File: src/rtl/nn_mem_loader.sv
// nn_mem_loader: stream-to-BRAM loader for one framed network image.
// A frame is a little-endian header word N, N payload words and a trailer word
// holding the modulo-2^DATA_LEN sum of the payload. Payload word i is written to
// BRAM address BASE_ADDR + i. done_o pulses at frame end, and error_o reports a
// rejected length or a checksum mismatch.
// Ports:
//   clk_i, reset_i       clock, asynchronous active-low reset
//   s_data_i/s_valid_i   input byte stream; s_ready_o accepts it
//   wr_ena_o/addr/data   BRAM write port (one-cycle strobe)
//   busy_o, done_o       frame in progress, end-of-frame pulse
//   error_o              sticky frame error, cleared by the next frame's first byte
//   words_o              payload words written in the current or last frame
module nn_mem_loader #(
    parameter int unsigned ADDR_LEN  = 2**16,
    parameter int unsigned DATA_LEN  = 32,
    parameter int unsigned BASE_ADDR = 0
) (
    input  logic                        clk_i,
    input  logic                        reset_i,
    input  logic [7:0]                  s_data_i,
    input  logic                        s_valid_i,
    output logic                        s_ready_o,
    output logic                        wr_ena_o,
    output logic [$clog2(ADDR_LEN)-1:0] wr_addr_o,
    output logic [DATA_LEN-1:0]         wr_data_o,
    output logic                        busy_o,
    output logic                        done_o,
    output logic                        error_o,
    output logic [$clog2(ADDR_LEN):0]   words_o
);

    localparam int unsigned AW   = $clog2(ADDR_LEN);
    localparam int unsigned AW1  = AW + 1;
    localparam int unsigned BPW  = DATA_LEN / 8;
    localparam int unsigned CNTW = (BPW > 1) ? $clog2(BPW) : 1;
    localparam int unsigned CW   = (DATA_LEN > AW1) ? DATA_LEN : AW1;
    localparam logic [AW1-1:0]  LIMIT    = AW1'(ADDR_LEN - BASE_ADDR);
    localparam logic [CNTW-1:0] CNT_LAST = CNTW'(BPW - 1);

    typedef enum logic [1:0] {
        HDR     = 2'd0,
        PAYLOAD = 2'd1,
        CSUM    = 2'd2,
        DONE    = 2'd3
    } state_e;

    state_e              state_q, state_d;
    logic [CNTW-1:0]     cnt_q, cnt_d;
    logic [DATA_LEN-1:0] asm_q, asm_d;
    logic [DATA_LEN-1:0] sum_q, sum_d;
    logic [AW1-1:0]      n_q, n_d;
    logic [AW1-1:0]      words_q, words_d;
    logic                wr_ena_q, wr_ena_d;
    logic [AW-1:0]       wr_addr_q, wr_addr_d;
    logic [DATA_LEN-1:0] wr_data_q, wr_data_d;
    logic                busy_q, busy_d;
    logic                done_q, done_d;
    logic                error_q, error_d;
    logic                ready_q, ready_d;

    logic                hs_c;
    logic                last_c;
    logic [DATA_LEN-1:0] word_c;
    logic [AW1-1:0]      words_inc_c;
    logic                bad_len_c;

    assign hs_c   = s_valid_i & ready_q;
    assign last_c = (cnt_q == CNT_LAST);
    // New byte enters at the top and older bytes move down, so after BPW bytes
    // the first byte of the word sits in bits [7:0].
    assign word_c      = DATA_LEN'({s_data_i, asm_q} >> 8);
    assign words_inc_c = words_q + AW1'(1);
    assign bad_len_c   = (word_c == '0) || (CW'(word_c) > CW'(LIMIT));

    // Next-state and registered-output logic
    always_comb begin
        state_d   = state_q;
        cnt_d     = cnt_q;
        asm_d     = asm_q;
        sum_d     = sum_q;
        n_d       = n_q;
        words_d   = words_q;
        wr_ena_d  = 1'b0;
        wr_addr_d = wr_addr_q;
        wr_data_d = wr_data_q;
        busy_d    = busy_q;
        error_d   = error_q;

        if (hs_c) begin
            asm_d = word_c;
            cnt_d = last_c ? '0 : cnt_q + CNTW'(1);
        end

        case (state_q)
            HDR: begin
                if (hs_c) begin
                    // First byte of a frame opens it; a rejection below may re-set error.
                    if (cnt_q == '0) begin
                        busy_d  = 1'b1;
                        error_d = 1'b0;
                        words_d = '0;
                    end
                    if (last_c) begin
                        if (bad_len_c) begin
                            error_d = 1'b1;
                            state_d = DONE;
                        end else begin
                            n_d     = AW1'(word_c);
                            sum_d   = '0;
                            state_d = PAYLOAD;
                        end
                    end
                end
            end
            PAYLOAD: begin
                if (hs_c && last_c) begin
                    wr_ena_d  = 1'b1;
                    wr_addr_d = AW'(BASE_ADDR) + AW'(words_q);
                    wr_data_d = word_c;
                    sum_d     = sum_q + word_c;
                    words_d   = words_inc_c;
                    if (words_inc_c == n_q) begin
                        state_d = CSUM;
                    end
                end
            end
            CSUM: begin
                if (hs_c && last_c) begin
                    if (word_c != sum_q) begin
                        error_d = 1'b1;
                    end
                    state_d = DONE;
                end
            end
            DONE: begin
                state_d = HDR;
            end
            default: begin
                state_d = HDR;
            end
        endcase

        // The DONE cycle is flagged by registered outputs derived from the next state.
        if (state_d == DONE) begin
            busy_d = 1'b0;
        end
        done_d  = (state_d == DONE);
        ready_d = (state_d != DONE);
    end

    // State and output registers
    always_ff @(posedge clk_i or negedge reset_i) begin
        if (!reset_i) begin
            state_q   <= HDR;
            cnt_q     <= '0;
            asm_q     <= '0;
            sum_q     <= '0;
            n_q       <= '0;
            words_q   <= '0;
            wr_ena_q  <= 1'b0;
            wr_addr_q <= '0;
            wr_data_q <= '0;
            busy_q    <= 1'b0;
            done_q    <= 1'b0;
            error_q   <= 1'b0;
            ready_q   <= 1'b0;
        end else begin
            state_q   <= state_d;
            cnt_q     <= cnt_d;
            asm_q     <= asm_d;
            sum_q     <= sum_d;
            n_q       <= n_d;
            words_q   <= words_d;
            wr_ena_q  <= wr_ena_d;
            wr_addr_q <= wr_addr_d;
            wr_data_q <= wr_data_d;
            busy_q    <= busy_d;
            done_q    <= done_d;
            error_q   <= error_d;
            ready_q   <= ready_d;
        end
    end

    assign s_ready_o = ready_q;
    assign wr_ena_o  = wr_ena_q;
    assign wr_addr_o = wr_addr_q;
    assign wr_data_o = wr_data_q;
    assign busy_o    = busy_q;
    assign done_o    = done_q;
    assign error_o   = error_q;
    assign words_o   = words_q;

endmodule

File: config.mk
export PLATFORM = asap7
export DESIGN_NAME = nn_mem_loader
export DESIGN_NICKNAME = d
export VERILOG_FILES = /design/src/rtl/nn_mem_loader.sv
export SDC_FILE = /design/constraint.sdc
export NUM_CORES = 1
export LEC_CHECK = 0
export BUFFER_PORTS_ARGS = -buffer_cell BUFx3_ASAP7_75t_R
export CORE_MARGIN = 1
export CORE_UTILIZATION = 65
export CORNER = WC
export DETAILED_ROUTE_END_ITERATION = 10
export PLACE_DENSITY = 0.95
export RECOVER_POWER = 50
export SYNTH_ARGS = -nofsm -noshare
export SYNTH_HDL_FRONTEND = slang
export SYNTH_SLANG_ARGS = --single-unit
File: constraint.sdc
# times in ps, capacitances in fF
create_clock -name clk_i -period 1940 [get_ports clk_i]
set_input_delay 97 -clock clk_i [delete_from_list [all_inputs] [get_ports clk_i]]
set_output_delay 97 -clock clk_i [all_outputs]
set_load 0.5 [all_outputs]
### Word level (Yosys, flattened, before mapping)

Cells that the tools add are included.

* add/subtract/negate cells: 3
* order comparisons: 1
* bitwise operators: 2
* multiplexer cells: 30
* equal/unequal tests: 15
* reductions and logical operators: 16

Operators with widths (count)
* 32-bit 2-to-1 mux: 4
* 32-bit case mux with 2 select lines: 1
* 17-bit 2-to-1 mux: 3
* 17-bit case mux with 2 select lines: 1
* 32-bit adder: 1
* 32-bit by 17-bit greater-than comparator with 1-bit output, second input constant: 1
* 32-bit zero test: 1
* 32-bit inequality test: 1
* 17-bit by 1-bit adder with 17-bit output, second input constant: 1
* 17-bit equality test: 1
* 2-bit inequality test, second input constant: 8
* 2-bit 2-to-1 mux: 7
* 1-bit 2-to-1 mux: 12
* 4-bit AND reduction: 3
* 2-bit nonzero test: 5
* 2-bit equality test, second input constant: 4
* 2-bit case mux with 4 select lines: 1
* 5-bit AND reduction: 1
* 2-bit zero test: 2
* 3-bit AND reduction: 1
* 2-bit by 1-bit adder with 2-bit output, second input constant: 1
* 2-bit by 1-bit equality test with 1-bit output, second input constant: 1
* 1-bit case mux with 2 select lines: 1
* 2-bit AND reduction: 1
* other kinds (4): 4

* word-level logic and storage cells: 80
* register bits after elaboration: 155
* output and inout port bits: 70

### Depth between registers and ports, before layout

Gate-level depths: netlist (run 1).

* word-level depth: 9
* depth in mapped cells: 12
* gate-level depth less buffers: 11

### Least setup slack after synthesis (run 1)

OpenSTA, ideal clock, no wires.

* path type: flip-flop to flip-flop
* start point: reg words_q[2], in the netlist words_o[2]
* end point: reg state_q[1]
* arrival: 667.0 ps
* setup slack: 1235.9 ps
* stages on the path, launching flop included: 10
* clock period less this slack: 704.1 ps
* cell sequence: DFFASRHQNx1 OR5x2 OR4x2 OR5x1 OR2x2 BUFx6f XNOR2x1 OR5x1 OR5x2 AOI21x1

* word-level cells in the longest chain between the ends: 5

Ends and longest elaborated chain
* start, declared: line 52 `logic [AW1-1:0] words_q, words_d;`
* start signal, assigned: line 173 `words_q <= words_d;`
* 17-bit by 1-bit adder with 17-bit output: line 72 `assign words_inc_c = words_q + AW1'(1);`
* 17-bit equality test: line 122 `if (words_inc_c == n_q) begin`
* 2-bit 2-to-1 mux: line 122
* 2-bit 2-to-1 mux: line 116 `if (hs_c && last_c) begin`
* 2-bit case mux with 4 select lines: line 94 `case (state_q)`
* named net state_d[1]: line 47 `state_e state_q, state_d;`
* end signal, assigned: line 168 `state_q <= state_d;`
* end, declared: line 47

The timed path passes the listed nets, and every way through them passes these cells.
A chain may end at the register's enable or synchronous reset.

### Final worst setup path (run 1)

* start point: reg state_q[0]
* end point: reg words_q[5], in the netlist words_o[5]

* word-level cells in the longest chain between the ends: 3

Ends and longest elaborated chain (line)
* 2-bit by 1-bit equality test with 1-bit output or 2-bit zero test (tied branches): 94
* 2-bit inequality test (no source line) or 2-bit nonzero test (tied branches)
* 4-bit AND reduction (no source line)

Several ways; a longest one is shown, not always the timed one.

==> impl_metrics.env, run 1 <==
export IMPL_area_delta_synth_final_pct=10.62
export IMPL_dp_cells=1274
export IMPL_grtUsageTotal_pct=12.79
export IMPL_post_route_min_period_ps=746.9
export IMPL_end_kind="flip-flop"
export IMPL_ant_nets=0
export IMPL_fp_dieH_um=16.87
export IMPL_netlist_area_um2=143.7
export IMPL_async_reset_ff_share_pct=100.0
export IMPL_drt_total_wl_mm=2.959
export IMPL_skew_ps=7.937
export IMPL_grt_pass1_wl_mm=4.742
export IMPL_synth_ff_type="DFFASRHQNx1"
export IMPL_yosysTopAreaCell="DFFASRHQNx1"
export IMPL_cts_htree_levels=4
export IMPL_cts_tree="done"
export IMPL_rrSetupSlack_ps=1193
export IMPL_vdd_drop_max_v=0.001038
export IMPL_start_util_pct=66.61
export IMPL_p_int_uw=258.8
export IMPL_crit_fanout=58
export IMPL_grt_max_degree=78
export IMPL_criticalPathCategory="reg -> reg"
export IMPL_grt_ovfl_total=0
export IMPL_hp_class="in -> reg"
export IMPL_cp_endpoint="words_o[5]"
export IMPL_synth_top_area_share_pct=38.78
export IMPL_clk_path_buf_depth=2
export IMPL_rows=54
export IMPL_finalCritPeriodShare_pct=38.50
export IMPL_final_nets=1198
export IMPL_ys_top_cells_by_area="DFFASRHQNx1 (39%), OA21x2 (6.4%), XNOR2x2 (5.9%)"
export IMPL_powerDensity_nw_per_um2=2679
export IMPL_critical_path_required_ps=2033
export IMPL_reg2reg_depth=7
export IMPL_seqPwrFrac_pct=32.8
export IMPL_violations="slew limit"
export IMPL_gp_congestion=0.6030
export IMPL_comb_power_share_pct=51.9
export IMPL_cap_violations=0
export IMPL_clk_latency_ps=126
export IMPL_syn_area_per_cell_um2=0.1407
export IMPL_dr_pass1_iters=4
export IMPL_antenna_cells=0
export IMPL_stdcell_count=1305
export IMPL_max_freq_ghz=1.339
export IMPL_dp_hpwl_mm=2.060
export IMPL_dieArea_um2=284.5
export IMPL_synth_cell_types=45
export IMPL_yosysMostFrequentCell="DFFASRHQNx1"
export IMPL_status="finished with violations"
export IMPL_cts_buffers_inserted=17
export IMPL_rr_startpoint="state_q[0]"
export IMPL_root_buffer="BUFx4"
export IMPL_io_pins=81
export IMPL_die_w_um=16.87
export IMPL_cts_resized=0
export IMPL_finalHoldViolCount=0
export IMPL_drt_initial_drc_count=359
export IMPL_seq_area_frac_synth_pct=38.78
export IMPL_arrival_ps=840
export IMPL_startpoint="state_q[0]"
export IMPL_layout_setup_ws_ps=1193
export IMPL_drv_slew=150
export IMPL_drc=0
export IMPL_ys_warnings_count=1
export IMPL_synth_common_cells="DFFASRHQNx1 (147), INVx1 (105), OA21x2 (90)"
export IMPL_critPathLaunchType="flip-flop"
export IMPL_ys_ff_latch=147
export IMPL_r2r_end="words_o[5]"
export IMPL_place_ws_ps=1208
export IMPL_pwr_share_clk_pct=15.3
export IMPL_cts_sinks=147
export IMPL_rsz0062_at_grt="no"
export IMPL_drive_above_1_share_pct=32.75
export IMPL_port_buffers=80
export IMPL_fin_setup_tns_ps=0
export IMPL_p_sw_uw=165.6
export IMPL_switching_share_pct=38.88
export IMPL_synthCells=1021
export IMPL_maxSlewHeadroom_pct=-66.89
export IMPL_worstMarginPinSlew_ps=534.1
export IMPL_core_um2=215.7
export IMPL_finalSetupViolCount=0
export IMPL_grt_pass1_vias=9404
export IMPL_vias_per_cell=7.813
export IMPL_wl_per_cell_um=2.267
export IMPL_vias=10200
export IMPL_p_leak_uw=1.547
export IMPL_clkSlewWorstSetupHoldPaths_ps=24
## cell usage in the layout (no fill, tap or decap), types with 7 or more instances in the layout
cell type	n
AND2x2	29
AND3x1	66
AND4x1	12
AO211x2	7
AO21x1	60
AO22x1	10
AO32x1	7
AOI21x1	45
BUFx10	19
BUFx2	39
BUFx3	45
DFFASRHQNx1	147
INVx1	104
MAJx2	14
NAND2x1	72
NAND3x1	9
NOR2x1	28
OA211x2	11
OA21x2	90
OAI21x1	34
OAI22x1	13
OR2x2	19
OR3x1	14
OR4x1	16
OR5x1	9
TIEHIx1	147
XNOR2x2	53
XOR2x2	38
## worst min-delay path by stage
stage	startpoint	endpoint	slack (ps)	depth (start not counted)
2_1_floorplan	reset_i	asm_q[10]	69	0
3_3_place_gp	wr_addr_o[14]	wr_addr_o[14]	84	1
3_5_place_dp	wr_addr_o[15]	wr_addr_o[15]	85	1
4_1_cts	s_data_i[0]	asm_q[24]	8	2
5_1_grt	s_data_i[0]	asm_q[24]	4	2
6_report	s_data_i[0]	asm_q[24]	12	2
## logic make-up (layout without fill, tap and decap cells)
family / count (synthesis) / after routing / share of synthesized area, %
buffers and inverters: 190 / 220 / 7.660
and+or+nand+nor: 283 / 283 / 18.44
other: 1 / 147 / 0.03044
AOI/OAI and AO/OA: 293 / 293 / 23.40
adders and majority gates: 15 / 15 / 1.420
xor gates and xnor gates: 92 / 92 / 10.28
DFF: 147 / 147 / 38.78
## power by group through the flow
stage,Sequential (uW),Clock [uW],Combinational [uW]
after detailed placement,140,0,221
after floorplan,117,0,208
after global routing,141,67.9,230
final,140,65.3,221
after global placement,139,0,218
after CTS,139,65.4,222
## stage by stage
step | power, uW | area (um2) | hold WS [ps] | util (%)
3_3_place_gp | 357.0 | 154.3 | 83.63 | 71.53
3_5_place_dp | 360.5 | 154.3 | 85.08 | 71.53
4_1_cts | 426.5 | 159.6 | 8.042 | 73.98
5_1_grt | 438.8 | 159.0 | 3.633 | 73.69
2_1_floorplan | 324.3 | 150.1 | 68.75 | -
6_report | 425.9 | 159.0 | 11.81 | 73.69
## layout make-up
type	instances	area, um2
Tap cell	108	3.149
Clock buffer	21	4.155
Tie cell	147	6.430
Multi-Input combinational cell	683	76.92
Fill cell	979	56.76
Clock inverter	9	1.050
Sequential cell	147	55.72
Inverter	105	4.636
Timing Repair Buffer	85	6.896
## state kept, by name, summed over array words and instances, names as in the netlist
register	count
n_q	17
wr_data_o	32
wr_ena_o	1
wr_addr_o	16
error_o	1
done_o	1
s_ready_o	1
sum_q	32
asm_q	24
cnt_q	2
busy_o	1
state_q	2
words_o	17
## timing repair
item                                   CTS  global route
endpoints found under the hold margin   33             0
hold buffers                             1             0
setup buffers                            0             0
## worst max-delay path, stage by stage, from the launching register on
cell and delay (ps):
DFFASRHQNx1 134, INVx1 67, AND2x2 107, NAND2x1 54, INVx4 103, BUFx3 139, AO21x1 55, AO32x1 37
## routing by layer
metal | part of all wire, % | GRT usage (%) | up-vias | routed length (um)
M4 | 12 | 2.687 | 109 | 352
M3 | 54 | 28.42 | 832 | 1607
M2 | 31 | 28.12 | 5617 | 918
M5 | 2.7 | 2.812 | 2 | 80
M7 | 0 | 0 | - | 0
M1 | - | - | 3636 | -
M6 | 0 | 0 | 0 | 0
Note: power is estimated with default switching activity, not from simulation.
==> run 2, diff against run 1 <==
CORE_UTILIZATION = 55   (was 65)
PLACE_DENSITY = 0.9   (was 0.95)
clock period = 610 ps   (was 1940 ps; I/O delays follow)
==> run 2 against run 1 <==
  * The flow finishes with violations (slew limit, setup timing)
  * Combinational power rose to 3.7 times the previous value
  * Core utilization fell by 7.1 points
  * Critical path type unchanged
  * Clock skew rose by 1.0 ps
  * First-iteration DRC count shrank 48%
==> impl_metrics.env, run 2 (synthesized netlist as in run 1, its figures left out) <==
export IMPL_rsz0062_at_grt="yes"
export IMPL_final_nets=1327
export IMPL_min_from="s_data_i[7]"
export IMPL_wl_m2_mm=1.007
export IMPL_powerDensity_nw_per_um2=8406
export IMPL_drt_initial_drc_count=188
export IMPL_critical_path_required_ps=702
export IMPL_vias_per_cell=7.478
export IMPL_max_freq_ghz=1.595
export IMPL_antenna_cells=0
export IMPL_max_stage_delay_ps=94
export IMPL_layout_setup_ws_ps=-16.78
export IMPL_drv_slew=87
export IMPL_dieArea_um2=329.9
export IMPL_violations="slew limit, setup timing"
export IMPL_reg2reg_depth=10
export IMPL_dp_hpwl_mm=2.397
export IMPL_gp_congestion=0.5850
export IMPL_vdd_drop_max_v=0.003443
export IMPL_hp_class="in -> reg"
export IMPL_arrival_ps=719
export IMPL_cts_sinks=147
export IMPL_io_pins=81
export IMPL_fp_dieH_um=18.16
export IMPL_cap_violations=0
export IMPL_status="finished with violations"
export IMPL_path_cells="OR5x2 > OR4x2 > OR5x1 > OR2x2 > BUFx6f > NOR2x2 > OA211x2 > OAI21x1 > OR5x2 > AOI21x1"
export IMPL_port_buffers=80
export IMPL_core_um2=256.3
export IMPL_m3WireLength_mm=1.789
export IMPL_slowest_stage="OR5x2"
export IMPL_p_total_uw=1434
export IMPL_finalCritPeriodShare_pct=102.8
export IMPL_min_to="asm_q[31]"
export IMPL_holdWs_ps=5.579
export IMPL_rrSetupSlack_ps=-17
export IMPL_clk_path_buf_depth=2
export IMPL_drive_above_1_share_pct=39.53
export IMPL_hold_depth=4
export IMPL_final_cell_area_um2=170.6
export IMPL_vias=10810
export IMPL_skew_ps=8.964
export IMPL_dr_pass1_iters=4
export IMPL_postPlaceCellArea_um2=162.2
export IMPL_fin_setup_tns_ps=-70.14
export IMPL_r2r_end="state_q[1]"
export IMPL_drt_total_wl_mm=3.283
export IMPL_grtUsageTotal_pct=12.15
export IMPL_drc=0
export IMPL_cts_tree="done"
export IMPL_most_common_layout_cells="DFFASRHQNx1 (147), TIEHIx1 (147), BUFx2 (140)"
export IMPL_cts_buffers_inserted=17
export IMPL_seq_area_um2=55.72
export IMPL_end_kind="flip-flop"
export IMPL_finalHoldViolCount=0
export IMPL_clkSlewWorstSetupHoldPaths_ps=26
export IMPL_stdcell_count=1446
export IMPL_cpMostUsedCell="OR5x2"
export IMPL_grt_pass1_vias=9897
export IMPL_die_w_um=18.16
export IMPL_multi_input_area_um2=76.98
export IMPL_post_route_min_period_ps=626.8
export IMPL_maxSlewHeadroom_pct=-99.49
export IMPL_wl_m4_um=401
export IMPL_critPathLaunchType="flip-flop"
export IMPL_wl_per_cell_um=2.270
export IMPL_rr_startpoint="words_o[4]"
export IMPL_cts_htree_levels=4
export IMPL_clk_latency_ps=127
export IMPL_p_leak_uw=1.738
export IMPL_dp_cells=1382
export IMPL_crit_fanout=3
export IMPL_ant_nets=0
export IMPL_grt_ovfl_total=0
export IMPL_grt_max_degree=87
export IMPL_area_delta_synth_final_pct=18.70
export IMPL_fillers=1161
export IMPL_finalSetupViolCount=8
export IMPL_grt_pass1_wl_mm=5.080
export IMPL_root_buffer="BUFx4"
export IMPL_rows=59
export IMPL_topRoutingLayerUsed="M5"
export IMPL_start_util_pct=56.06
export IMPL_worstMarginPinSlew_ps=638.4
export IMPL_criticalPathCategory="reg -> reg"
-- run 2: cell types whose count changed in the layout (fill, tap and decap cells not counted), moves of 2 or more --
cell	before	now
INVx5	3	1
CKINVDCx6p67	0	3
INVx6	1	5
BUFx3	45	67
BUFx6f	0	5
INVx3	3	1
BUFx10	19	16
BUFx2	39	140
-- run 2: repair_timing --
item | in CTS | in global routing
hold buffers | 23 | 1
hold endpoints to repair | 119 | 1
endpoints found under the setup margin | 10 | 37
pin swaps | 12 | 10
setup buffers | 5 | 3
-- run 2: how the worst max path moves through the flow --
| stage | start | to | slack, ps | cells past startpoint |
|---|---|---|---|---|
| after floorplan | words_o[1] | state_q[1] | -86 | 10 |
| after global placement | words_o[2] | state_q[1] | -11 | 8 |
| after detailed placement | words_o[2] | state_q[1] | -23 | 8 |
| after CTS | words_o[4] | state_q[1] | -13 | 10 |
| after global routing | words_o[4] | state_q[1] | -26 | 10 |
| final | words_o[4] | state_q[1] | -17 | 10 |
-- run 2: layer usage --
metal | vias to the layer above | track usage (%)
M7 | - | 0
M6 | 0 | 0
M5 | 0 | 2.680
M4 | 102 | 2.292
M3 | 879 | 27.49
M2 | 5937 | 26.36
M1 | 3895 | -
-- run 2: worst max-delay path, delay by kind of cell, from the launching register on --
kind	cells	cell delay [ps]
buf+inv	1	32
compound gates	3	82
flops	1	93
simple gates	6	385
-- run 2: metrics by stage --
stage               util (%)  setup WS, ps
floorplan                  -        -85.68
global placement       63.29        -10.95
detailed placement     63.29        -22.76
CTS                    66.62        -13.50
global route           66.54        -26.42
finish                 66.54        -16.78
-- run 2: area by class of cell --
type                       instances  share of cell area [%]
clock buffer                      17                   1.975
clock inverter                    15                   1.727
inverter                         105                   2.727
multi-input combinational        683                   45.13
sequential                       147                   32.67
tap                              118                   2.017
tie                              147                   3.770
timing repair buffer             214                   9.984
-- run 2: power breakdown --
part / internal (uW) / switching (uW) / total (uW)
logic: 436 / 389 / 827
registers: 322 / 73.3 / 396
clock network: 105 / 107 / 212
==> run 3, diff against run 2 <==
CELL_PAD_IN_SITES_DETAIL_PLACEMENT = 1   (was unset)
CELL_PAD_IN_SITES_GLOBAL_PLACEMENT = 1   (was unset)
CORE_UTILIZATION = 45   (was 55)
==> run 3 against run 2 <==
  * The run still ends with slew limit, setup timing unresolved
  * Sequential share of layout area is 0.073 points higher
  * First-iteration DRC count increased by 29%
  * Sequential power hardly changed
  * Critical path type unchanged
  * Largest power group unchanged
  * Clock power is 3% lower
==> impl_metrics.env, run 3 (synthesized netlist as in run 1, its figures left out) <==
export IMPL_ant_nets=0
export IMPL_critical_path_required_ps=702
export IMPL_criticalPathCategory="reg -> reg"
export IMPL_grt_pass1_wl_mm=5.666
export IMPL_end_kind="flip-flop"
export IMPL_most_common_layout_cells="BUFx2 (150), DFFASRHQNx1 (147), TIEHIx1 (147)"
export IMPL_critPathTopFamily="simple AND/OR/NAND/NOR gates"
export IMPL_cap_violations=0
export IMPL_gp_congestion=0.5931
export IMPL_stdcell_count=1463
export IMPL_p_leak_uw=1.750
export IMPL_antenna_cells=0
export IMPL_clk_path_buf_depth=2
export IMPL_dp_hpwl_mm=2.647
export IMPL_root_buffer="BUFx4"
export IMPL_cts_tree="done"
export IMPL_fillers=2138
export IMPL_area_delta_synth_final_pct=18.44
export IMPL_p_int_uw=877.7
export IMPL_comb_power_share_pct=58.2
export IMPL_powerDensity_nw_per_um2=8447
export IMPL_max_stage_delay_ps=96
export IMPL_cts_htree_levels=4
export IMPL_dr_pass1_iters=4
export IMPL_rsz0062_at_grt="yes"
export IMPL_fp_dieH_um=19.87
export IMPL_pwr_share_clk_pct=14.3
export IMPL_final_nets=1335
export IMPL_start_util_pct=45.95
export IMPL_max_freq_ghz=1.575
export IMPL_drive_above_1_share_pct=39.98
export IMPL_skew_ps=9.516
export IMPL_layout_commonest_cell="BUFx2"
export IMPL_maxSlewHeadroom_pct=-34.92
export IMPL_slowest_stage="OR5x2"
export IMPL_grt_pass1_vias=10450
export IMPL_dp_cells=1394
export IMPL_dieArea_um2=394.8
export IMPL_rows=65
export IMPL_layout_setup_ws_ps=-24.73
export IMPL_vias_per_cell=7.539
export IMPL_post_route_min_period_ps=634.7
export IMPL_core_um2=312.7
export IMPL_seqPwrFrac_pct=27.5
export IMPL_crit_buf_inv=0
export IMPL_cts_buffers_inserted=17
export IMPL_critPathLaunchType="flip-flop"
export IMPL_crit_fanout=3
export IMPL_io_pins=81
export IMPL_grt_ovfl_total=0
export IMPL_arrival_ps=726
export IMPL_worstMarginPinSlew_ps=431.7
export IMPL_vias=11030
export IMPL_drc=0
export IMPL_wl_per_cell_um=2.530
export IMPL_switching_share_pct=38.82
export IMPL_finalSetupViolCount=10
export IMPL_drv_slew=119
export IMPL_clk_latency_ps=128
export IMPL_die_w_um=19.87
export IMPL_fin_setup_tns_ps=-116.1
export IMPL_cts_sinks=147
export IMPL_finalCritPeriodShare_pct=104.1
export IMPL_vdd_drop_max_v=0.002861
export IMPL_clkSlewWorstSetupHoldPaths_ps=25
export IMPL_grt_max_degree=63
export IMPL_p_sw_uw=558.1
export IMPL_status="finished with violations"
export IMPL_path_cells="OR5x2 > OR4x2 > OR5x1 > OR2x2 > XNOR2x1 > OR5x1 > OR5x2 > AOI21x1"
export IMPL_drt_initial_drc_count=242
export IMPL_grtUsageTotal_pct=11.53
export IMPL_hp_class="in -> reg"
export IMPL_drt_total_wl_mm=3.701
export IMPL_port_buffers=80
export IMPL_violations="slew limit, setup timing"
export IMPL_finalHoldViolCount=0
[run 3: changes by cell type in the layout (fill, tap and decap cells not counted), moves of 2 or more]
cell	delta
BUFx5	+2
BUFx10	+3
INVx6	-3
CKINVDCx6p67	-3
BUFx2	+10
CKINVDCx5p33	-2
[run 3: per-layer routing]
metal  share of wire (%)  GRT usage (%)  wire [um]  vias to the layer above
M7                     0              0          0                        -
M6                     0              0          0                        0
M5                   2.9          2.990        108                        0
M4                   9.6          2.262        357                       99
M3                    54          26.07       2005                      722
M2                    33          24.38       1229                     6299
M1                     -              -          -                     3909
[run 3: layout make-up]
| cell class | instances | area (um2) | area share, % |
|---|---|---|---|
| Clock buffer | 23 | 4.301 | 2.527 |
| Clock inverter | 6 | 0.5540 | 0.3255 |
| Inverter | 105 | 4.666 | 2.741 |
| Multi-Input combinational cell | 683 | 77.11 | 45.31 |
| Sequential cell | 147 | 55.72 | 32.74 |
| Tap cell | 130 | 3.791 | 2.227 |
| Tie cell | 147 | 6.430 | 3.778 |
| Timing Repair Buffer | 222 | 17.61 | 10.35 |
[run 3: stage by stage]
stage / hold slack [ps] / utilization (%) / area (um2) / power, uW / setup WS [ps]
after floorplan: 2.252 / - / 150.2 / 1030 / -85.68
after global placement: 55.62 / 51.94 / 162.4 / 1194 / -10.94
after detailed placement: 55.22 / 51.94 / 162.4 / 1210 / -27.82
after CTS: 2.221 / 54.33 / 169.9 / 1429 / -19.68
after global routing: 0.08048 / 54.42 / 170.2 / 1484 / -35.20
final: 5.692 / 54.42 / 170.2 / 1438 / -24.73
[run 3: worst reg2reg max path: stages (launching register included)]
cell and delay (ps):
DFFASRHQNx1 96, OR5x2 96, OR4x2 75, OR5x1 72, OR2x2 49, XNOR2x1 33
OR5x1 69, OR5x2 90, AOI21x1 21
[run 3: path summary, 6_finish.rpt]
kind | startpoint | end | slack (ps) | depth (start not counted)
worst max-delay path | words_o[4] | state_q[1] | -25 | 8
worst min-delay path | s_data_i[2] | asm_q[26] | 6 | 4
worst max register to register | words_o[4] | state_q[1] | -25 | 8
worst min register to register | wr_addr_o[14] | wr_addr_o[14] | 84 | 1
max in group asynchronous | reset_i | wr_data_o[15] | 394 | 5
min in group asynchronous | reset_i | n_q[7] | 56 | 5
[run 3: repair_timing]
item | in CTS | in global routing
pin swaps | 16 | 14
hold buffers | 21 | 2
setup buffers | 11 | 6
setup endpoints to repair | 16 | 17
endpoints found under the hold margin | 95 | 3
[run 3: power by group through the flow]
stage	sequential, uW	combinational (uW)	clock (uW)
detailed placement	399	811	0
global placement	396	798	0
CTS	395	828	206
floorplan	371	660	0
global route	401	869	214
finish	396	836	206
